This design was run with modified .lib files in place of the original ASAP7 PDK's. Gate delays, capacitances and power were changed (see the excerpt below), so these are not the results of the original ASAP7. The PDK's .lef, .gds and wire RC files are unchanged.

## src/rtl/vga_timing_pkg.sv

```systemverilog
// Shared 640x480@60 VGA timing constants and the sync/blank bundle carried down the alignment pipe.
// Imported by the output driver and by the pixel generator for its visible-window offsets.
package vga_timing_pkg;

    localparam int H_SYNC_LEN    = 96;
    localparam int H_BACK_LEN    = 48;
    localparam int H_VISIBLE_LEN = 640;
    localparam int H_FRONT_LEN   = 16;

    localparam int V_SYNC_LEN    = 2;
    localparam int V_BACK_LEN    = 33;
    localparam int V_VISIBLE_LEN = 480;
    localparam int V_FRONT_LEN   = 10;

    localparam int H_TOTAL     = H_SYNC_LEN + H_BACK_LEN + H_VISIBLE_LEN + H_FRONT_LEN;
    localparam int V_TOTAL     = V_SYNC_LEN + V_BACK_LEN + V_VISIBLE_LEN + V_FRONT_LEN;
    localparam int H_VIS_START = H_SYNC_LEN + H_BACK_LEN;
    localparam int H_VIS_END   = H_VIS_START + H_VISIBLE_LEN - 1;
    localparam int V_VIS_START = V_SYNC_LEN + V_BACK_LEN;
    localparam int V_VIS_END   = V_VIS_START + V_VISIBLE_LEN - 1;

    typedef struct packed {
        logic hs;
        logic vs;
        logic vis;
    } vga_ctrl_t;

    // Inactive syncs, blanked: what the pins show before any real pixel reaches them.
    localparam vga_ctrl_t CTRL_IDLE = '{hs: 1'b1, vs: 1'b1, vis: 1'b0};

endpackage

```

## src/rtl/vga_output_driver_counter.sv

```systemverilog
// Wrapping up-counter: advances on enable, returns to 0 after reaching max.
// done flags the terminal count so a following counter can cascade off it.
module vga_output_driver_counter #(
    parameter int WIDTH = 10
) (
    input  logic             clk,
    input  logic             reset,
    input  logic             enable,
    input  logic [WIDTH-1:0] max,
    output logic [WIDTH-1:0] count,
    output logic             done
);

    assign done = (count == max);

    always_ff @(posedge clk) begin
        if (reset) begin
            count <= '0;
        end else if (enable) begin
            count <= done ? '0 : count + 1'b1;
        end
    end

endmodule

```

## src/rtl/vga_output_driver.sv

```systemverilog
// VGA timing generator and pin driver: pixel-clock divider, h/v counters, sync/blank
// alignment pipe matching the pixel generator latency, and registered colour outputs.
module vga_output_driver
    import vga_timing_pkg::*;
#(
    parameter int CLK_DIV    = 2,
    parameter int PIPE_DELAY = 1,
    parameter int H_SYNC     = H_SYNC_LEN,
    parameter int H_BACK     = H_BACK_LEN,
    parameter int H_VISIBLE  = H_VISIBLE_LEN,
    parameter int H_FRONT    = H_FRONT_LEN,
    parameter int V_SYNC     = V_SYNC_LEN,
    parameter int V_BACK     = V_BACK_LEN,
    parameter int V_VISIBLE  = V_VISIBLE_LEN,
    parameter int V_FRONT    = V_FRONT_LEN
) (
    input  logic        clk,
    input  logic        reset,
    input  logic [23:0] rgb_in,
    output logic [9:0]  h_count,
    output logic [9:0]  v_count,
    output logic        pixel_tick,
    output logic        frame_start,
    output logic        vga_clk,
    output logic        hsync_n,
    output logic        vsync_n,
    output logic        blank_n,
    output logic        sync_n,
    output logic [7:0]  r,
    output logic [7:0]  g,
    output logic [7:0]  b
);

    localparam int DIV_W = $clog2(CLK_DIV);
    localparam logic [DIV_W-1:0] DIV_LAST = DIV_W'(CLK_DIV - 1);
    localparam logic [DIV_W-1:0] DIV_HALF = DIV_W'(CLK_DIV / 2);

    localparam logic [9:0] H_LAST     = 10'(H_SYNC + H_BACK + H_VISIBLE + H_FRONT - 1);
    localparam logic [9:0] V_LAST     = 10'(V_SYNC + V_BACK + V_VISIBLE + V_FRONT - 1);
    localparam logic [9:0] H_SYNC_END = 10'(H_SYNC);
    localparam logic [9:0] V_SYNC_END = 10'(V_SYNC);
    localparam logic [9:0] H_VIS_LO   = 10'(H_SYNC + H_BACK);
    localparam logic [9:0] H_VIS_HI   = 10'(H_SYNC + H_BACK + H_VISIBLE - 1);
    localparam logic [9:0] V_VIS_LO   = 10'(V_SYNC + V_BACK);
    localparam logic [9:0] V_VIS_HI   = 10'(V_SYNC + V_BACK + V_VISIBLE - 1);

    logic [DIV_W-1:0] div;
    logic [DIV_W-1:0] div_next;
    logic             h_done;
    logic             v_done;
    vga_ctrl_t        raw;
    vga_ctrl_t        stage_out;

    assign pixel_tick = (div == DIV_LAST);
    assign div_next   = pixel_tick ? '0 : div + 1'b1;

    // vga_clk is registered off the next divider value so it is glitch-free and in phase with div.
    always_ff @(posedge clk) begin
        if (reset) begin
            div     <= '0;
            vga_clk <= 1'b0;
        end else begin
            div     <= div_next;
            vga_clk <= (div_next >= DIV_HALF);
        end
    end

    vga_output_driver_counter #(.WIDTH(10)) u_h_counter (
        .clk    (clk),
        .reset  (reset),
        .enable (pixel_tick),
        .max    (H_LAST),
        .count  (h_count),
        .done   (h_done)
    );

    vga_output_driver_counter #(.WIDTH(10)) u_v_counter (
        .clk    (clk),
        .reset  (reset),
        .enable (pixel_tick & h_done),
        .max    (V_LAST),
        .count  (v_count),
        .done   (v_done)
    );

    assign frame_start = pixel_tick & h_done & v_done;

    assign raw.hs  = (h_count >= H_SYNC_END);
    assign raw.vs  = (v_count >= V_SYNC_END);
    assign raw.vis = (h_count >= H_VIS_LO) && (h_count <= H_VIS_HI)
                  && (v_count >= V_VIS_LO) && (v_count <= V_VIS_HI);

    generate
        if (PIPE_DELAY == 0) begin : g_no_delay
            assign stage_out = raw;
        end else begin : g_delay
            vga_ctrl_t dly [PIPE_DELAY];

            always_ff @(posedge clk) begin
                if (reset) begin
                    for (int i = 0; i < PIPE_DELAY; i++) dly[i] <= CTRL_IDLE;
                end else if (pixel_tick) begin
                    dly[0] <= raw;
                    for (int i = 1; i < PIPE_DELAY; i++) dly[i] <= dly[i-1];
                end
            end

            assign stage_out = dly[PIPE_DELAY-1];
        end
    endgenerate

    // Colour is forced to black outside the visible window so the DAC never sees porch data.
    always_ff @(posedge clk) begin
        if (reset) begin
            hsync_n   <= 1'b1;
            vsync_n   <= 1'b1;
            blank_n   <= 1'b0;
            {r, g, b} <= 24'h0;
        end else if (pixel_tick) begin
            hsync_n   <= stage_out.hs;
            vsync_n   <= stage_out.vs;
            blank_n   <= stage_out.vis;
            {r, g, b} <= stage_out.vis ? rgb_in : 24'h0;
        end
    end

    assign sync_n = 1'b0;

endmodule

```

## config.mk

```make
export PLATFORM = asap7
export DESIGN_NAME = vga_output_driver
export DESIGN_NICKNAME = d
export VERILOG_FILES = /design/src/rtl/vga_timing_pkg.sv /design/src/rtl/vga_output_driver_counter.sv /design/src/rtl/vga_output_driver.sv
export SDC_FILE = /design/constraint.sdc
export NUM_CORES = 1
export LEC_CHECK = 0
export BC_NLDM_LIB_FILES = /design/modified/asap7sc7p5t_AO_RVT_FF_nldm_211120.lib /design/modified/asap7sc7p5t_INVBUF_RVT_FF_nldm_220122.lib /design/modified/asap7sc7p5t_OA_RVT_FF_nldm_211120.lib /design/modified/asap7sc7p5t_SIMPLE_RVT_FF_nldm_211120.lib /design/modified/asap7sc7p5t_SEQ_RVT_FF_nldm_220123.lib
export BUFFER_PORTS_ARGS = -buffer_cell BUFx2_ASAP7_75t_R
export CAP_MARGIN = 25
export CORE_ASPECT_RATIO = 0.8
export CORE_MARGIN = 0.75
export CORE_UTILIZATION = 50
export CORNER = BC
export CTS_CLUSTER_DIAMETER = 5
export CTS_CLUSTER_SIZE = 16
export DETAILED_ROUTE_END_ITERATION = 10
export MAX_ROUTING_LAYER = M5
export PLACE_DENSITY = 0.78
export SLEW_MARGIN = 10
export SYNTH_ARGS = -nofsm -noshare
export SYNTH_HDL_FRONTEND = slang
export SYNTH_SLANG_ARGS = --single-unit
```

## constraint.sdc

```tcl
# times in ps, capacitances in fF
create_clock -name clk -period 330 [get_ports clk]
set_input_delay 49.5 -clock clk [delete_from_list [all_inputs] [get_ports clk]]
set_output_delay 49.5 -clock clk [all_outputs]
set_load 5 [all_outputs]
```

## asap7_excerpts/config.mk

```make
# Some lines of asap7/config.mk
# The design's config.mk overrides what is set with ?=.
export DONT_USE_CELLS          = *x1p*_ASAP7* *xp*_ASAP7*
export DONT_USE_CELLS          += SDF* ICG*
export IO_PLACER_H             ?= M4
export IO_PLACER_V             ?= M5
export MIN_ROUTING_LAYER       ?= M2
export MIN_CLK_ROUTING_LAYER   ?= M4
export MAX_ROUTING_LAYER       ?= M7
```

## asap7_excerpts/tech.lef

```lef
# Some lines of asap7/lef/asap7_tech_1x_201209.lef
LAYER M2
  TYPE ROUTING ;
  DIRECTION HORIZONTAL ;
  WIDTH 0.018 ;
  PITCH 0.045 0.036 ;
END M2
LAYER M3
  TYPE ROUTING ;
  DIRECTION VERTICAL ;
  PITCH 0.036 ;
  WIDTH 0.018 ;
END M3
LAYER M4
  TYPE ROUTING ;
  DIRECTION HORIZONTAL ;
  PITCH 0.048 ;
  WIDTH 0.024 ;
END M4
LAYER M5
  TYPE ROUTING ;
  DIRECTION VERTICAL ;
  PITCH 0.048 ;
  WIDTH 0.024 ;
END M5
LAYER M6
  TYPE ROUTING ;
  DIRECTION HORIZONTAL ;
  PITCH 0.064 ;
  WIDTH 0.032 ;
END M6
LAYER M7
  TYPE ROUTING ;
  DIRECTION VERTICAL ;
  PITCH 0.064 ;
  WIDTH 0.032 ;
  TYPE ROUTING ;
  DIRECTION VERTICAL ;
END M7
# Some lines of asap7/lef/asap7sc7p5t_28_R_1x_220121a.lef
SITE asap7sc7p5t
  CLASS CORE ;
  SIZE 0.054 BY 0.270 ;
END asap7sc7p5t
```

## asap7_excerpts/setRC.tcl

```tcl
# Some lines of asap7/setRC.tcl
# Resistance in kohm and capacitance in fF, per um of wire. Final timing uses extracted values instead.
set_layer_rc -layer M2 -resistance 4.62311E-02 -capacitance 1.84542E-01
set_layer_rc -layer M3 -resistance 3.63251E-02 -capacitance 1.53955E-01
set_layer_rc -layer M4 -resistance 2.03083E-02 -capacitance 1.89434E-01
set_layer_rc -layer M5 -resistance 1.93005E-02 -capacitance 1.71593E-01
set_layer_rc -layer M6 -resistance 1.18619E-02 -capacitance 1.76146E-01
set_layer_rc -layer M7 -resistance 1.25311E-02 -capacitance 1.47030E-01
set_wire_rc -signal -resistance 3.23151E-02 -capacitance 1.73323E-01
set_wire_rc -clock -resistance 5.13971E-02 -capacitance 1.44549E-01
```

## asap7_excerpts/modified/cells.lib

```liberty
/* modified .lib (not the original values) */
/* An excerpt, not the whole library; the values are the modified ones that the flow read. Cells:
   for some kinds of gate, the type with the most instances after synthesis (run 1). Some cells of
   the worst setup path after synthesis (run 1) are included. Delay tables are given for some arcs
   of that path, cut to the rows and columns near its slews and loads. Further tables are examples,
   with their first few index points only. Units and nominal conditions, the same in each file, are
   given once. Everything else is left out. */
/* /design/modified/asap7sc7p5t_AO_RVT_FF_nldm_211120.lib (modified) */
library (asap7sc7p5t_AO_RVT_FF_nldm_211120) {
  delay_model : table_lookup;
  capacitive_load_unit (1,ff);
  leakage_power_unit : "1pW";
  time_unit : "1ps";
  voltage_unit : "1V";
  nom_voltage : 0.77;
  lu_table_template (delay_template_7x7_x1) {
    variable_1 : input_net_transition;
    variable_2 : total_output_net_capacitance;
  }
  power_lut_template (power_template_7x7_x1) {
    variable_1 : input_transition_time;
    variable_2 : total_output_net_capacitance;
  }
  cell (AO32x1_ASAP7_75t_R) {
    area : 0.11664;
    leakage_power () {
      value : 42.9561;
    }
    pin (Y) {
      direction : output;
      function : "(A1 * A2 * A3) + (B1 * B2)";
      timing () {
        related_pin : "A1";
        timing_sense : positive_unate;
        timing_type : combinational;
        cell_rise (delay_template_7x7_x1) {
          index_1 ("5, 10, 20");
          index_2 ("0.72, 1.44");
          values ( \
            "21.8871, 25.3801", \
            "23.6544, 27.1397", \
            "27.2075, 30.6868" \
          );
        }
      }
      internal_power () {
        related_pin : "B2";
        when : "(!A1 * !A2 * !A3 * B1)";
        rise_power (power_template_7x7_x1) {
          index_1 ("5, 10");
          index_2 ("0.72, 1.44, 2.88");
          values ( \
            "0.166563, 0.172622, 0.179498", \
            "0.161823, 0.167459, 0.174282" \
          );
        }
      }
    }
    pin (A1) {
      direction : input;
      capacitance : 0.555933;
      rise_capacitance : 0.551033;
      fall_capacitance : 0.555933;
    }
    pin (A2) {
      direction : input;
      capacitance : 0.469737;
      rise_capacitance : 0.469737;
      fall_capacitance : 0.466388;
    }
    pin (A3) {
      direction : input;
      capacitance : 0.517448;
      rise_capacitance : 0.517448;
      fall_capacitance : 0.513832;
    }
    pin (B1) {
      direction : input;
      capacitance : 0.485909;
      rise_capacitance : 0.485159;
      fall_capacitance : 0.485909;
    }
    pin (B2) {
      direction : input;
      capacitance : 0.443089;
      rise_capacitance : 0.443089;
      fall_capacitance : 0.437955;
    }
  }
}
/* /design/modified/asap7sc7p5t_INVBUF_RVT_FF_nldm_220122.lib (modified) */
library (asap7sc7p5t_INVBUF_RVT_FF_nldm_211120) {
  lu_table_template (delay_template_7x7_x1) {
    variable_1 : input_net_transition;
    variable_2 : total_output_net_capacitance;
  }
  power_lut_template (power_template_7x7_x1) {
    variable_1 : input_transition_time;
    variable_2 : total_output_net_capacitance;
  }
  cell (BUFx2_ASAP7_75t_R) {
    area : 0.0729;
    leakage_power () {
      value : 90.4577;
    }
    pin (Y) {
      direction : output;
      function : "A";
      timing () {
        related_pin : "A";
        timing_sense : positive_unate;
        timing_type : combinational;
        cell_fall (delay_template_7x7_x1) {
          index_1 ("5, 10");
          index_2 ("1.44, 2.88, 5.76, 11.52");
          values ( \
            "13.663, 15.9176, 19.8094, 26.8903", \
            "15.3337, 17.59, 21.4519, 28.5306" \
          );
        }
      }
    }
    pin (A) {
      direction : input;
      capacitance : 0.438552;
      rise_capacitance : 0.438552;
      fall_capacitance : 0.438297;
    }
  }
  cell (INVx1_ASAP7_75t_R) {
    area : 0.04374;
    leakage_power () {
      value : 20.8744;
    }
    pin (Y) {
      direction : output;
      function : "!A";
      timing () {
        related_pin : "A";
        timing_sense : negative_unate;
        timing_type : combinational;
        cell_rise (delay_template_7x7_x1) {
          index_1 ("5, 10, 20");
          index_2 ("0.72, 1.44");
          values ( \
            "6.48656, 8.95298", \
            "8.33247, 11.0532", \
            "10.9448, 14.5588" \
          );
        }
      }
      internal_power () {
        related_pin : "A";
        rise_power (power_template_7x7_x1) {
          index_1 ("5, 10, 20");
          index_2 ("0.72, 1.44, 2.88");
          values ( \
            "0.128013, 0.131842, 0.134983", \
            "0.123255, 0.125559, 0.127891", \
            "0.124917, 0.125818, 0.126569" \
          );
        }
      }
    }
    pin (A) {
      direction : input;
      capacitance : 0.485438;
      rise_capacitance : 0.485411;
      fall_capacitance : 0.485438;
    }
  }
}
/* /design/modified/asap7sc7p5t_OA_RVT_FF_nldm_211120.lib (modified) */
library (asap7sc7p5t_OA_RVT_FF_nldm_211120) {
  lu_table_template (delay_template_7x7_x1) {
    variable_1 : input_net_transition;
    variable_2 : total_output_net_capacitance;
  }
  cell (OAI21x1_ASAP7_75t_R) {
    area : 0.11664;
    leakage_power () {
      value : 56.7763;
    }
    pin (Y) {
      direction : output;
      function : "(!A1 * !A2) + (!B)";
      timing () {
        related_pin : "A1";
        timing_sense : negative_unate;
        timing_type : combinational;
        cell_rise (delay_template_7x7_x1) {
          index_1 ("5, 10");
          index_2 ("0.72, 1.44, 2.88");
          values ( \
            "7.24289, 9.06304, 12.5846", \
            "8.67304, 10.4646, 13.997" \
          );
        }
      }
    }
    pin (A1) {
      direction : input;
      capacitance : 1.17725;
      rise_capacitance : 1.17725;
      fall_capacitance : 1.16367;
    }
    pin (A2) {
      direction : input;
      capacitance : 1.02497;
      rise_capacitance : 1.02373;
      fall_capacitance : 1.02497;
    }
    pin (B) {
      direction : input;
      capacitance : 1.30995;
      rise_capacitance : 1.30936;
      fall_capacitance : 1.30995;
    }
  }
}
/* /design/modified/asap7sc7p5t_SIMPLE_RVT_FF_nldm_211120.lib (modified) */
library (asap7sc7p5t_SIMPLE_RVT_FF_nldm_250407) {
  lu_table_template (delay_template_7x7) {
    variable_1 : input_net_transition;
    variable_2 : total_output_net_capacitance;
  }
  cell (AND2x2_ASAP7_75t_R) {
    area : 0.08748;
    cell_leakage_power : 95.959;
    leakage_power () {
      value : 95.959;
    }
    pin (Y) {
      direction : output;
      function : "(A * B)";
      timing () {
        related_pin : "A";
        timing_sense : positive_unate;
        timing_type : combinational;
        cell_rise (delay_template_7x7) {
          index_1 ("5, 10");
          index_2 ("1.44, 2.88, 5.76");
          values ( \
            "19.9373, 23.3512, 29.2401", \
            "21.2681, 24.6787, 30.5599" \
          );
        }
      }
    }
    pin (A) {
      direction : input;
      capacitance : 0.41849;
      rise_capacitance : 0.41849;
      fall_capacitance : 0.410135;
    }
    pin (B) {
      direction : input;
      capacitance : 0.426988;
      rise_capacitance : 0.426343;
      fall_capacitance : 0.426988;
    }
  }
  cell (NAND2x1_ASAP7_75t_R) {
    area : 0.08748;
    cell_leakage_power : 35.7812;
    leakage_power () {
      value : 35.7812;
    }
    pin (Y) {
      direction : output;
      function : "(!A) + (!B)";
      timing () {
        related_pin : "A";
        timing_sense : negative_unate;
        timing_type : combinational;
        cell_rise (delay_template_7x7) {
          index_1 ("5, 10");
          index_2 ("0.72, 1.44");
          values ( \
            "8.37534, 10.5378", \
            "10.1455, 12.3209" \
          );
        }
      }
    }
    pin (A) {
      direction : input;
      capacitance : 0.787655;
      rise_capacitance : 0.787655;
      fall_capacitance : 0.763076;
    }
    pin (B) {
      direction : input;
      capacitance : 0.788801;
      rise_capacitance : 0.787626;
      fall_capacitance : 0.788801;
    }
  }
  cell (NOR2x1_ASAP7_75t_R) {
    area : 0.08748;
    cell_leakage_power : 26.6063;
    leakage_power () {
      value : 26.6063;
    }
    pin (Y) {
      direction : output;
      function : "(!A * !B)";
      timing () {
        related_pin : "A";
        timing_sense : negative_unate;
        timing_type : combinational;
        cell_rise (delay_template_7x7) {
          index_1 ("10, 20, 40");
          index_2 ("2.88, 5.76, 11.52");
          values ( \
            "21.016, 32.2839, 54.6983", \
            "24.6416, 36.0149, 58.4822", \
            "29.9562, 42.905, 65.7859" \
          );
        }
      }
    }
    pin (A) {
      direction : input;
      capacitance : 0.893341;
      rise_capacitance : 0.863255;
      fall_capacitance : 0.893341;
    }
    pin (B) {
      direction : input;
      capacitance : 0.905436;
      rise_capacitance : 0.905436;
      fall_capacitance : 0.903829;
    }
  }
  cell (OR3x1_ASAP7_75t_R) {
    area : 0.08748;
    cell_leakage_power : 39.3156;
    leakage_power () {
      value : 39.3156;
    }
    pin (Y) {
      direction : output;
      function : "(A) + (B) + (C)";
    }
    pin (A) {
      direction : input;
      capacitance : 0.444513;
      rise_capacitance : 0.444513;
      fall_capacitance : 0.443678;
    }
    pin (B) {
      direction : input;
      capacitance : 0.416967;
      rise_capacitance : 0.408993;
      fall_capacitance : 0.416967;
    }
    pin (C) {
      direction : input;
      capacitance : 0.439462;
      rise_capacitance : 0.430551;
      fall_capacitance : 0.439462;
    }
  }
  cell (OR4x1_ASAP7_75t_R) {
    area : 0.10206;
    pin (Y) {
      direction : output;
      function : "(A) + (B) + (C) + (D)";
      timing () {
        related_pin : "B";
        timing_sense : positive_unate;
        timing_type : combinational;
        cell_fall (delay_template_7x7) {
          index_1 ("10, 20, 40");
          index_2 ("0.72, 1.44");
          values ( \
            "25.1795, 28.1125", \
            "27.3627, 30.2884", \
            "31.2896, 34.3291" \
          );
        }
      }
    }
    pin (A) {
      direction : input;
      capacitance : 0.446712;
      rise_capacitance : 0.446712;
      fall_capacitance : 0.445658;
    }
    pin (B) {
      direction : input;
      capacitance : 0.417279;
      rise_capacitance : 0.409458;
      fall_capacitance : 0.417279;
    }
    pin (C) {
      direction : input;
      capacitance : 0.416387;
      rise_capacitance : 0.407773;
      fall_capacitance : 0.416387;
    }
    pin (D) {
      direction : input;
      capacitance : 0.428701;
      rise_capacitance : 0.419336;
      fall_capacitance : 0.428701;
    }
  }
  cell (OR5x1_ASAP7_75t_R) {
    area : 0.11664;
    pin (Y) {
      direction : output;
      function : "(A) + (B) + (C) + (D) + (E)";
      timing () {
        related_pin : "A";
        timing_sense : positive_unate;
        timing_type : combinational;
        cell_fall (delay_template_7x7) {
          index_1 ("5, 10");
          index_2 ("0.72, 1.44");
          values ( \
            "25.3158, 28.5599", \
            "26.3366, 29.582" \
          );
        }
      }
    }
    pin (A) {
      direction : input;
      capacitance : 0.385791;
      rise_capacitance : 0.385791;
      fall_capacitance : 0.384496;
    }
    pin (B) {
      direction : input;
      capacitance : 0.355285;
      rise_capacitance : 0.347537;
      fall_capacitance : 0.355285;
    }
    pin (C) {
      direction : input;
      capacitance : 0.353922;
      rise_capacitance : 0.345798;
      fall_capacitance : 0.353922;
    }
    pin (D) {
      direction : input;
      capacitance : 0.354198;
      rise_capacitance : 0.345443;
      fall_capacitance : 0.354198;
    }
    pin (E) {
      direction : input;
      capacitance : 0.381921;
      rise_capacitance : 0.372609;
      fall_capacitance : 0.381921;
    }
  }
  cell (TIELOx1_ASAP7_75t_R) {
    area : 0.04374;
    cell_leakage_power : 0.842978;
    leakage_power () {
      value : 0.842978;
    }
    pin (L) {
      direction : output;
      function : "0";
    }
  }
  cell (XNOR2x2_ASAP7_75t_R) {
    area : 0.16038;
    cell_leakage_power : 132.754;
    leakage_power () {
      value : 132.754;
    }
    pin (Y) {
      direction : output;
      function : "(A * B) + (!A * !B)";
      timing () {
        related_pin : "A";
        timing_sense : non_unate;
        timing_type : combinational;
        cell_rise (delay_template_7x7) {
          index_1 ("5, 10, 20");
          index_2 ("1.44, 2.88, 5.76");
          values ( \
            "20.3206, 22.5426, 26.532", \
            "21.4529, 23.6802, 27.6656", \
            "23.4346, 25.6591, 29.6548" \
          );
        }
      }
    }
    pin (A) {
      direction : input;
      capacitance : 0.865792;
      rise_capacitance : 0.860664;
      fall_capacitance : 0.865792;
    }
    pin (B) {
      direction : input;
      capacitance : 0.811472;
      rise_capacitance : 0.811472;
      fall_capacitance : 0.734574;
    }
  }
}
/* /design/modified/asap7sc7p5t_SEQ_RVT_FF_nldm_220123.lib (modified) */
library (asap7sc7p5t_SEQ_RVT_FF_nldm_220123) {
  lu_table_template (delay_template_7x7) {
    variable_1 : input_net_transition;
    variable_2 : total_output_net_capacitance;
  }
  power_lut_template (passive_power_template_7x1) {
    variable_1 : input_transition_time;
  }
  cell (DFFHQNx1_ASAP7_75t_R) {
    area : 0.2916;
    leakage_power () {
      value : 76.856;
    }
    pin (QN) {
      direction : output;
      function : "IQN";
      timing () {
        related_pin : "CLK";
        timing_sense : non_unate;
        timing_type : rising_edge;
        cell_fall (delay_template_7x7) {
          index_1 ("5, 10");
          index_2 ("0.72, 1.44, 2.88");
          values ( \
            "31.8988, 35.4311, 41.1498", \
            "33.4085, 36.9439, 42.664" \
          );
        }
      }
    }
    pin (CLK) {
      direction : input;
      capacitance : 0.480249;
      rise_capacitance : 0.476053;
      fall_capacitance : 0.480249;
      internal_power () {
        when : "(!D * !QN)";
        fall_power (passive_power_template_7x1) {
          index_1 ("5, 10, 20");
          values ( \
            "0.70074, 0.695084, 0.69005" \
          );
        }
      }
    }
    pin (D) {
      direction : input;
      capacitance : 0.571642;
      rise_capacitance : 0.571642;
      fall_capacitance : 0.569716;
    }
    ff (IQN,IQNN) {
      clocked_on : "CLK";
      next_state : "!D";
    }
  }
}
```

(results with the modified .lib)
After elaboration in Yosys (flattened, before gate mapping)
Memory sizes are Yosys's and may differ from the RTL's. Index checks and enable logic that the tools add are counted.

Flip-flop bits (word level): 49. Bits in writable memories: 3. Bits of input ports: 26. Output and inout bits: 51. Logic and storage cells: 40. Memories kept: 1.

Add/sub/neg operators: 3. Order comparisons: 7. Equality and inequality tests: 2. Mux-type cells: 11. Bitwise gates (word level): 2. Reduce and logical (&&, ||, !) cells: 4.

Memories: g_delay.dly (words 1, bits a word 3, read ports 1, clocked after memory_dff 0, wr ports 1, RTL line vga_output_driver.sv:97) `vga_ctrl_t dly [PIPE_DELAY];`.

Operators by type and width (count): $mux 24 (1); $add 10x1->10 const B (2); $eq 10x10->1 const B (2); $le 10x10->1 const B (2); $mux 10 (2); $ge 10x2->1 const B (1); $ge 10x6->1 const B (1); $ge 10x7->1 const B (1); $ge 10x8->1 const B (1); $mux 1 (7); $logic_and 1x1->1 (3); $mux 3 (1); $reduce_or 3->1 (1); $and 1x1->1 (2); $add 1x1->1 const B (1); $ge 1x1->1 const B (1).

Longest topological paths before layout
Gate-level depths: netlist (run 1).

Word-level depth: 5. Gate-level depth with buffers: 7. Gate-level depth less buffers: 4.

By module
Synthesis (run 1) repeated with hierarchy kept, for this count alone.

Cells, all modules: 302. Area, all modules: 41.334 um2.

By module, submodules not included: vga_output_driver_counter (instances 2, cells each 86, area an instance 11.956 um2, sequential area each 2.916 um2); vga_output_driver (instances 1, cells each 130, area an instance 17.423 um2, sequential area each 9.040 um2).

Worst setup path after synthesis (run 1)
Ideal clock, no wire load.

Path kind: register to output. Start point: register vga_clk (netlist name). End point: output frame_start. Arrival: 162.2 ps. Required time: 280.5 ps. Path slack: 118.3 ps. Stages on the path, launching flop included: 7. Path buffers: 3. Path through: DFFHQNx1 > BUFx6f > OR5x1 > BUFx3 > OR4x1 > BUFx2 > NOR2x1.

RTL lines: end, declared (RTL line vga_output_driver.sv:23) `output logic frame_start,`.

Worst setup path in the final report (run 1)
Start point: register u_h_counter.count[2]. End point: output frame_start.

Word-level cells in the longest chain between the ends: 3.

RTL lines: start, declared (RTL line vga_output_driver_counter.sv:10) `output logic [WIDTH-1:0] count,`; start signal, assigned (RTL line vga_output_driver_counter.sv:20) `count <= done ? '0 : count + 1'b1;`; $eq 10x10->1 (RTL line vga_output_driver_counter.sv:14) `assign done = (count == max);`; $and 1x1->1 (2 in a row) (RTL line vga_output_driver.sv:86) `assign frame_start = pixel_tick & h_done & v_done;`.

Every way passes these cells.

Cells and area after synthesis (run 1), for the excerpt's cell types
Cells by type: DFFHQNx1 (count 51, area of all instances 14.872 um2); INVx1 (count 50, area of all instances 2.187 um2); AO32x1 (count 25, area of all instances 2.916 um2); BUFx2 (count 20, area of all instances 1.458 um2); AND2x2 (count 11, area of all instances 0.962 um2); OR3x1 (count 9, area of all instances 0.787 um2); OAI21x1 (count 8, area of all instances 0.933 um2); NOR2x1 (count 8, area of all instances 0.700 um2); OR4x1 (count 4, area of all instances 0.408 um2); NAND2x1 (count 4, area of all instances 0.350 um2); XNOR2x2 (count 3, area of all instances 0.481 um2); OR5x1 (count 3, area of all instances 0.350 um2); TIELOx1 (count 1, area of all instances 0.044 um2); other types (18) (count 52, area of all instances 6.080 um2); total (count 249, area of all instances 32.528 um2).

Cell delays on the worst setup path before layout (run 1)
Ideal clock, no wire load.

Path kind: register to output. Clock arrival at the launching flip-flop: 0.0 ps.

Arcs: DFFHQNx1 (pins CLK -> QN, edges rise -> fall, input transition 0.0 ps, load 1.01 fF, arc delay 31.8 ps); BUFx6f (pins A -> Y, edges fall -> fall, input transition 14.5 ps, load 3.06 fF, arc delay 15.2 ps); OR5x1 (pins A -> Y, edges fall -> fall, input transition 6.3 ps, load 0.53 fF, arc delay 24.7 ps); BUFx3 (pins A -> Y, edges fall -> fall, input transition 10.5 ps, load 3.99 fF, arc delay 16.9 ps); OR4x1 (pins B -> Y, edges fall -> fall, input transition 10.2 ps, load 0.44 fF, arc delay 24.1 ps); BUFx2 (pins A -> Y, edges fall -> fall, input transition 8.7 ps, load 4.13 fF, arc delay 18.8 ps); NOR2x1 (pins A -> Y, edges fall -> rise, input transition 13.7 ps, load 5.00 fF, arc delay 30.7 ps).

Arrival: 162.2 ps. Required time: 280.5 ps. Path slack: 118.3 ps.

(results with the modified .lib)
==> results of run 1 <==
final cells by class:
class | count | area [um2] | share of cell area
repair buffers | 78 | 5.73 | 0.147
inverters | 50 | 2.19 | 0.0561
clock inverters | 1 | 0.0437 | 0.00112
clock buffers | 7 | 1.01 | 0.0258
well taps | 52 | 1.52 | 0.0389
tie cells | 1 | 0.0437 | 0.00112
flip-flops and latches | 51 | 14.9 | 0.381
multi-input cells | 124 | 13.6 | 0.349
worst paths after layout:
kind | endpoint | slack, ps
setup / recovery | frame_start | 63
hold / removal | b[3]$_SDFFE_PP0P_ | 23
setup reg to reg | r[5]$_SDFFE_PP0P_ | 114
hold reg to reg | g_delay.dly[0][2]$_SDFFCE_PN1P_ | 40
synthesized netlist by cell type:
cell type  count  area (um2)
OR2x2          5       0.437
AND4x1         3       0.306
OA31x2         2       0.437
NOR3x2         1       0.292
DFFHQNx1      51        14.9
OA21x2         4       0.408
NOR3x1         1       0.160
NOR2x1         8       0.700
NAND3x1        3       0.481
BUFx2         20        1.46
OR5x1          3       0.350
XNOR2x2        3       0.481
BUFx3          1      0.0875
OAI21x1        8       0.933
XNOR2x1        1       0.175
AO32x1        25        2.92
XOR2x2         1       0.160
TIELOx1        1      0.0437
OR3x1          9       0.787
AND5x1         2       0.233
NAND2x1        4       0.350
AO221x1        1       0.146
OR4x1          4       0.408
AND3x2         3       0.306
INVx1         50        2.19
AOI21x1        2       0.233
AND3x1         8       0.700
BUFx6f         2       0.292
AND2x2        11       0.962
OA211x2        6       0.700
AO21x1         6       0.525
stage by stage:
step / cell area (um2) / hold WS [ps] / utilization / power [mW]
2_1_floorplan: 32.5 / 36.9 / - / 0.254
3_3_place_gp: 37.9 / 38.0 / 0.603 / 0.263
3_5_place_dp: 37.9 / 38.2 / 0.603 / 0.263
4_1_cts: 39.0 / 21.9 / 0.620 / 0.411
5_1_grt: 39.0 / 19.5 / 0.620 / 0.420
6_report: 39.0 / 22.6 / 0.620 / 0.409
where the power goes:
| group | leakage, nW | total [mW] | switching [mW] | internal [mW] |
|---|---|---|---|---|
| combinational | 12.1 | 0.0277 | 0.0143 | 0.0133 |
| clock | 0.915 | 0.154 | 0.0695 | 0.0848 |
| sequential | 4.22 | 0.227 | 0.00161 | 0.225 |
state kept, by name (all words and copies together), names as in the netlist:
register / count
b: 8
u_h_counter.count: 10
vsync_n: 1
r: 8
g: 8
u_v_counter.count: 10
vga_clk: 1
hsync_n: 1
g_delay.dly: 3
blank_n: 1
critical path, stage by stage, from the launching register on:
cell	delay, ps
DFFHQNx1	46
OR5x1	48
OR4x1	43
NOR2x1	17
BUFx2	22
per-layer routing:
| metal | up-vias | wire (um) | GRT usage |
|---|---|---|---|
| M2 | 1246 | 255 | 0.189 |
| M3 | 147 | 259 | 0.148 |
| M1 | 961 | - | - |
| M5 | 0 | 44 | 0.0414 |
| M4 | 67 | 44 | 0.0242 |
| M6 | 0 | 0 | - |
| M7 | - | 0 | - |
cells by family after synthesis:
family	Yosys count
AOI/OAI and AO/OA	54
xor gates and xnor gates	5
buffers and inverters	73
DFF	51
other	1
and+or+nand+nor	65
==> metrics.csv, run 1 <==
metric,value,unit
post-synthesis compound-gate area fraction,0.194,
fraction of layout cells with a size suffix above 1,0.388,
simple-gate portion of the synthesized area,0.199,
DP Wirelength,453,um
Port Buffer Count,75,
Worst Reg2Reg Path Length in Cells,4,
Clock Skew,4.10,ps
most frequent cells in the layout,"BUFx2, INVx1, DFFHQNx1",
hold_sp,rgb_in[3],
Num CTS Buffers,5,
first-pass GRT wire length,987,um
crit path max fanout,8,
# rows,26,
final cell count without fillers,364,
hold depth,2,
Num Clock Sinks,51,
synthesized cell area,32.5,um2
Max Clk Rate,3750,MHz
vias per cell,6.65,
Max Cap Viol,0,
final worst slack,63.4,ps
# resized after CTS,0,
Mean Syn Cell Area,0.131,um2
pin count of the biggest net entering global routing,33,
Tcrit/Tclk final,0.808,
Hold Buf Count CTS,0,
RSZ-0062 raised after global routing,no,
sequential element share of the synthesized area,0.457,
Hold Path Class,in -> reg,
peak supply drop,3430,uV
Setup crit end kind,output pin,
later-pin clock latency in the skew report,41,ps
nets,337,
via count,2421,
R2R Path Start,vga_clk$_SDFF_PP0_,
# Post-CTS Setup Buffers,0,
Worst setup startpoint,u_h_counter.count[2]$_SDFFE_PP0P_,
syn nets,275,
critical path data arrival time,217,ps
core area,62.9,um2
vias in the first global route,2298,
diode count,0,
register bit count reported by yosys,51,
GRT Util Overall,0.106,
"Setup violations, final",0,
fillers,362,
Cells after DPL,356,
final hold vios,0,
Power Dens Cells,10500,mW/mm2
GP Congestion,0.579,
"most common cell after layout, fill and taps aside",BUFx2,
Routed Wire Length,604,um
die span in y,8.71,um
Layout area overhead,19.9,%
relative slew slack,0.744,
Residual DRC,0,
xor and xnor area share after synthesis,0.0251,
Setup TNS,0,ps
Synth warnings,1,
"worst slack, placed",112,ps
Clock Tree Root,BUFx2,
main combinational cell family by area after synthesis,simple AND/OR/NAND/NOR gates,
total grt overflow,0,
actual slew at the worst max-slew pin,82.0,ps
fraction of the mapped netlist area in adder cells,0,
wire length per cell,1.66,um
CP required,281,ps
Initial DRC Count,83,
Period minus WS final,267,ps
WS Path Type,reg -> out,
pins over their slew limit,0,
Chip Width,10.5,um
H-tree levels,2,
CTS tree,done,
Max Buffers Root-to-Sink,2,
Starting Density,0.517,
post-synth cell types,31,
Top Ports,77,
outcome,"finished, final reports clean",
die area,91.6,um2
Leak,17.2,nW
Antenna Nets Post-Route,0,
cell count after synthesis,249,
First-pass DRT Iterations,2,
startpoint types,flip-flop,
Worst-path clk slew,33,ps
Power figures use the tool's default switching activity.
==> run 2, diff against run 1 <==
--- a/config.mk
+++ b/config.mk
@@ -10,13 +10,13 @@
 export CAP_MARGIN = 25
 export CORE_ASPECT_RATIO = 0.8
 export CORE_MARGIN = 0.75
-export CORE_UTILIZATION = 50
+export CORE_UTILIZATION = 47
 export CORNER = BC
 export CTS_CLUSTER_DIAMETER = 5
 export CTS_CLUSTER_SIZE = 16
 export DETAILED_ROUTE_END_ITERATION = 10
 export MAX_ROUTING_LAYER = M5
-export PLACE_DENSITY = 0.78
+export PLACE_DENSITY = 0.77
 export SLEW_MARGIN = 10
 export SYNTH_ARGS = -nofsm -noshare
 export SYNTH_HDL_FRONTEND = slang
==> constraint.sdc (replaced) <==
# times in ps, capacitances in fF
create_clock -name clk -period 240 [get_ports clk]
set_input_delay 36 -clock clk [delete_from_list [all_inputs] [get_ports clk]]
set_output_delay 36 -clock clk [all_outputs]
set_load 5 [all_outputs]
(results with the modified .lib)
==> run 2 against run 1 <==
Wire length fell by 0.17%. Critical path depth did not move. Global-route usage shrank 0.77 points. Critical endpoint unchanged. Largest cell class unchanged.
==> metrics.csv, run 2 (synthesized netlist as in run 1, its figures left out) <==
metric,value,unit,change
Num CTS Buffers,5,,unchanged
CP required,204,ps,was 281 ps
hold worst-path end,u_v_counter.count[7]$_SDFFE_PP0P_,,was b[3]$_SDFFE_PP0P_
# rows,27,,was 26
nets,344,,was 337
die span in y,8.94,um,was 8.71 um
wire length per cell,1.62,um,was 1.66 um
Leak,18.0,nW,was 17.2 nW
Initial DRC Count,93,,was 83
Antenna Nets Post-Route,0,,unchanged
Max Buffers Root-to-Sink,2,,unchanged
"most common cell after layout, fill and taps aside",BUFx2,,unchanged
core area,67.7,um2,was 62.9 um2
vias per cell,6.62,,was 6.65
First-pass DRT Iterations,4,,was 2
final hold vios,0,,unchanged
first-pass GRT wire length,929,um,was 987 um
H-tree levels,2,,unchanged
diode count,0,,unchanged
most frequent cells in the layout,"BUFx2, INVx1, DFFHQNx1",,unchanged
hold depth,2,,unchanged
pin count of the biggest net entering global routing,33,,unchanged
DP Wirelength,449,um,was 453 um
crit path max fanout,5,,was 8
Tcrit/Tclk final,0.954,,
actual slew at the worst max-slew pin,72.0,ps,was 82.0 ps
Worst-path clk slew,30,ps,was 33 ps
hold_sp,reset,,was rgb_in[3]
outcome,"finished, final reports clean",,unchanged
Period minus WS final,229,ps,
die area,96.6,um2,was 91.6 um2
total grt overflow,0,,unchanged
"Setup violations, final",0,,unchanged
GP Congestion,0.646,,was 0.579
RSZ-0062 raised after global routing,no,,unchanged
Starting Density,0.480,,was 0.517
Chip Width,10.8,um,was 10.5 um
critical path data arrival time,193,ps,was 217 ps
peak supply drop,4090,uV,was 3430 uV
via count,2461,,was 2421
Residual DRC,0,,unchanged
fraction of layout cells with a size suffix above 1,0.406,,was 0.388
later-pin clock latency in the skew report,40,ps,was 41 ps
flop-to-flop setup slack,25,ps,was 114 ps
Setup TNS,0,ps,unchanged
Top Ports,77,,unchanged
Port Buffer Count,75,,unchanged
Max Clk Rate,4370,MHz,
Hold Path Class,in -> reg,,unchanged
Clock Skew,3.49,ps,was 4.10 ps
Worst Reg2Reg Path Length in Cells,4,,unchanged
overall power,0.516,mW,was 0.409 mW
Setup crit end kind,output pin,,unchanged
Clock Tree Root,BUFx2,,unchanged
pins over their slew limit,0,,unchanged
Routed Wire Length,603,um,was 604 um
R2R Path Start,vga_clk$_SDFF_PP0_,,unchanged
Cells after DPL,359,,was 356
WS Path Type,reg -> out,,unchanged
GRT Util Overall,0.0984,,was 0.106
Max Cap Viol,0,,unchanged
fillers,386,,was 362
Layout area overhead,21.1,%,was 19.9%
Num Clock Sinks,51,,unchanged
final cell count without fillers,372,,was 364
vias in the first global route,2216,,was 2298
CTS tree,done,,unchanged
R2R Path End,r[5]$_SDFFE_PP0P_,,unchanged
Power Dens Cells,13100,mW/mm2,was 10500 mW/mm2
relative slew slack,0.775,,was 0.744
startpoint types,flip-flop,,unchanged
Top Registers,"u_h_counter.count: 10 flops, u_v_counter.count: 10 flops",,unchanged
run 2: changes by cell type in the layout (fill, tap and decap cells not counted):
cell      delta
OR4x1        -1
BUFx3        +8
DFFHQNx2     +1
OR4x2        +1
BUFx2        -1
DFFHQNx1     -1
BUFx16f      -1
run 2: layout make-up:
class                           instances  area (um2)  share of cell area
Tie cell                                1      0.0437             0.00111
Tap cell                               54        1.57              0.0400
Multi-Input combinational cell        124        13.6               0.345
Timing Repair Buffer                   85        6.36               0.161
Inverter                               50        2.19              0.0555
Clock buffer                            6       0.685              0.0174
Sequential cell                        51        14.9               0.378
Clock inverter                          1      0.0437             0.00111
run 2: worst max-delay path by stage:
| stage | start | endpoint | cells after the start |
|---|---|---|---|
| after floorplan | vga_clk$_SDFF_PP0_ | frame_start | 6 |
| after global placement | u_h_counter.count[3]$_SDFFE_PP0P_ | u_v_counter.count[4]$_SDFFE_PP0P_ | 4 |
| after detailed placement | vga_clk$_SDFF_PP0_ | r[1]$_SDFFE_PP0P_ | 4 |
| after CTS | u_h_counter.count[3]$_SDFFE_PP0P_ | frame_start | 4 |
| after global routing | u_h_counter.count[3]$_SDFFE_PP0P_ | frame_start | 4 |
| final | u_h_counter.count[3]$_SDFFE_PP0P_ | frame_start | 4 |
run 2: critical path, stage by stage, from the launching register on:
cell      delay (ps)
DFFHQNx1          43
OR5x1             37
OR4x2             39
NOR2x1            15
BUFx3             19
run 2: routing by layer:
| metal | track usage | wire length (um) |
|---|---|---|
| M4 | 0.0259 | 57 |
| M5 | 0.0333 | 45 |
| M2 | 0.183 | 245 |
| M6 | - | 0 |
| M7 | - | 0 |
| M3 | 0.131 | 255 |
run 2: what timing repair did:
| action | in CTS | in global routing |
|---|---|---|
| endpoints found under the setup margin | 1 | 1 |
| gates resized for setup | 1 | 2 |
| hold buffers | 0 | 0 |
| pin swaps | 1 | 1 |
| endpoints found under the hold margin | 0 | 0 |
| setup buffers | 1 | 5 |
run 2: per-stage QoR:
stage	hold slack [ps]	cell area [um2]	utilization	setup WS, ps
2_1_floorplan	33.8	32.5	-	41.8
3_3_place_gp	38.3	38.1	0.562	29.1
3_5_place_dp	38.7	38.1	0.562	24.7
4_1_cts	9.51	38.9	0.575	2.54
5_1_grt	7.66	39.4	0.582	2.05
6_report	9.40	39.4	0.582	11.0
run 2: power by group:
part	switching [mW]	internal, mW
registers	0.00191	0.309
clock network	0.0907	0.0746
logic	0.0202	0.0192
==> run 3, diff against run 2 <==
--- a/config.mk
+++ b/config.mk
@@ -8,15 +8,17 @@
 export BC_NLDM_LIB_FILES = /design/modified/asap7sc7p5t_AO_RVT_FF_nldm_211120.lib /design/modified/asap7sc7p5t_INVBUF_RVT_FF_nldm_220122.lib /design/modified/asap7sc7p5t_OA_RVT_FF_nldm_211120.lib /design/modified/asap7sc7p5t_SIMPLE_RVT_FF_nldm_211120.lib /design/modified/asap7sc7p5t_SEQ_RVT_FF_nldm_220123.lib
 export BUFFER_PORTS_ARGS = -buffer_cell BUFx2_ASAP7_75t_R
 export CAP_MARGIN = 25
+export CELL_PAD_IN_SITES_DETAIL_PLACEMENT = 0
+export CELL_PAD_IN_SITES_GLOBAL_PLACEMENT = 2
 export CORE_ASPECT_RATIO = 0.8
 export CORE_MARGIN = 0.75
-export CORE_UTILIZATION = 47
+export CORE_UTILIZATION = 29
 export CORNER = BC
 export CTS_CLUSTER_DIAMETER = 5
 export CTS_CLUSTER_SIZE = 16
 export DETAILED_ROUTE_END_ITERATION = 10
 export MAX_ROUTING_LAYER = M5
-export PLACE_DENSITY = 0.77
+export PLACE_DENSITY_LB_ADDON = 0.1
 export SLEW_MARGIN = 10
 export SYNTH_ARGS = -nofsm -noshare
 export SYNTH_HDL_FRONTEND = slang
(results with the modified .lib)
==> run 3 against run 2 <==
Via count decreased by 1.9%. Design area increased by 2.6%. Count of clock-buffer cells in the layout decreased by 1. Flip-flop and latch count unchanged. Die area increased by 52%. Non-clock buffer count increased by 4. Highest routed layer unchanged. Critical path depth unchanged. Combinational power increased by 3%. Wire length increased by 18%. Largest cell class unchanged. Clock power about the same.
==> metrics.csv, run 3 (synthesized netlist as in run 1, its figures left out) <==
metric,value,unit,change
core area,109,um2,was 67.7 um2
Num Clock Sinks,51,,unchanged
Port Buffer Count,75,,unchanged
nets,348,,was 344
H-tree levels,2,,unchanged
pin count of the biggest net entering global routing,33,,unchanged
wire length per cell,1.82,um,was 1.62 um
Top Registers,"u_h_counter.count: 10 flops, u_v_counter.count: 10 flops",,unchanged
"Setup violations, final",0,,unchanged
critical path data arrival time,195,ps,was 193 ps
WS Path Type,reg -> out,,unchanged
first-pass GRT wire length,1.11,mm,was 929 um
Layout area overhead,24.2,%,was 21.1%
GRT Util Overall,0.0779,,was 0.0984
final hold vios,0,,unchanged
Routed Wire Length,712,um,was 603 um
"most common cell after layout, fill and taps aside",BUFx2,,unchanged
pins over their slew limit,0,,unchanged
Top Ports,77,,unchanged
DP Wirelength,518,um,was 449 um
dpl cell area,38.6,um2,was 38.1 um2
relative slew slack,0.753,,was 0.775
GP Congestion,0.560,,was 0.646
Power Dens Cells,12800,mW/mm2,was 13100 mW/mm2
CP required,204,ps,about the same
Clock Skew,2.59,ps,was 3.49 ps
First-pass DRT Iterations,2,,was 4
fin area,40.4,um2,was 39.4 um2
later-pin clock latency in the skew report,44,ps,was 40 ps
CTS tree,done,,unchanged
die area,146,um2,was 96.6 um2
Max Clk Rate,4330,MHz,was 4370 MHz
via count,2415,,was 2461
Starting Density,0.300,,was 0.480
Clock Tree Root,BUFx4,,was BUFx2
hold_sp,reset,,unchanged
fillers,583,,was 386
fraction of layout cells with a size suffix above 1,0.421,,was 0.406
Setup crit end kind,output pin,,unchanged
peak supply drop,2840,uV,was 4090 uV
outcome,"finished, final reports clean",,unchanged
Max Buffers Root-to-Sink,2,,unchanged
hold depth,2,,unchanged
Setup TNS,0,ps,unchanged
diode count,0,,unchanged
Hold Path Class,in -> reg,,unchanged
die span in y,11.0,um,was 8.94 um
most frequent cells in the layout,"BUFx2, INVx1, DFFHQNx1",,unchanged
R2R Path Start,vga_clk$_SDFF_PP0_,,unchanged
actual slew at the worst max-slew pin,79.2,ps,was 72.0 ps
Chip Width,13.3,um,was 10.8 um
vias in the first global route,2305,,was 2216
fin util,0.372,,was 0.582
Num CTS Buffers,5,,unchanged
Antenna Nets Post-Route,0,,unchanged
Cells after DPL,374,,was 359
crit path max fanout,5,,unchanged
Worst Reg2Reg Path Length in Cells,4,,unchanged
RSZ-0062 raised after global routing,no,,unchanged
Leak,18.6,nW,was 18.0 nW
Residual DRC,0,,unchanged
Initial DRC Count,61,,was 93
Worst setup startpoint,vga_clk$_SDFF_PP0_,,was u_h_counter.count[3]$_SDFFE_PP0P_
Max Cap Viol,0,,unchanged
final cell count without fillers,391,,was 372
# rows,34,,was 27
total grt overflow,0,,unchanged
Hold Buf Count CTS,0,,unchanged
Period minus WS final,231,ps,was 229 ps
Worst-path clk slew,21,ps,was 30 ps
Tcrit/Tclk final,0.962,,was 0.954
vias per cell,6.18,,was 6.62
overall power,0.519,mW,was 0.516 mW
startpoint types,flip-flop,,unchanged
-- run 3: routing by layer --
layer	routed length, um	track usage	share of wire	up-vias
M7	0	-	0	-
M6	0	-	0	0
M5	33	0.0207	0.046	0
M4	46	0.0223	0.065	49
M3	294	0.103	0.41	121
M2	337	0.148	0.47	1261
M1	-	-	-	984
-- run 3: path summary, 6_finish.rpt --
| path | to | slack [ps] |
|---|---|---|
| setup / recovery | frame_start | 9 |
| hold / removal | u_v_counter.count[7]$_SDFFE_PP0P_ | 5 |
| setup reg to reg | g[6]$_SDFFE_PP0P_ | 25 |
| hold reg to reg | g_delay.dly[0][2]$_SDFFCE_PN1P_ | 38 |
-- run 3: worst max-delay path, stage by stage (launching register included) --
cell	delay, ps
DFFHQNx1	39
OR5x1	37
OR4x2	39
NOR2x1	16
BUFx3	19
-- run 3: layout make-up --
class                           count  area (um2)  share of cell area
Sequential cell                    51        14.9               0.369
Multi-Input combinational cell    124        13.6               0.337
Timing Repair Buffer               89        6.71               0.166
Inverter                           50        2.19              0.0541
Tap cell                           68        1.98              0.0491
Clock buffer                        5       0.510              0.0126
Clock inverter                      3       0.481              0.0119
Tie cell                            1      0.0437             0.00108
-- run 3: stage by stage --
step	hold slack [ps]	setup WS (ps)
after floorplan	33.8	41.8
after CTS	4.70	0.470
final	5.20	9.04
after global placement	38.3	23.2
after detailed placement	38.4	17.5
after global routing	3.75	0.665
-- run 3: repair_timing --
item,4_1_cts,5_1_grt
setup buffers,3,6
gates cloned,0,0
pin swaps,1,1
resized for setup,2,2
endpoints found under the setup margin,1,1
-- run 3: where the power goes --
group          internal, mW  switching (mW)  leakage, nW
clock                0.0640           0.103        0.529
sequential            0.309         0.00179         4.27
combinational        0.0197          0.0209         13.8
total                 0.393           0.126         18.6
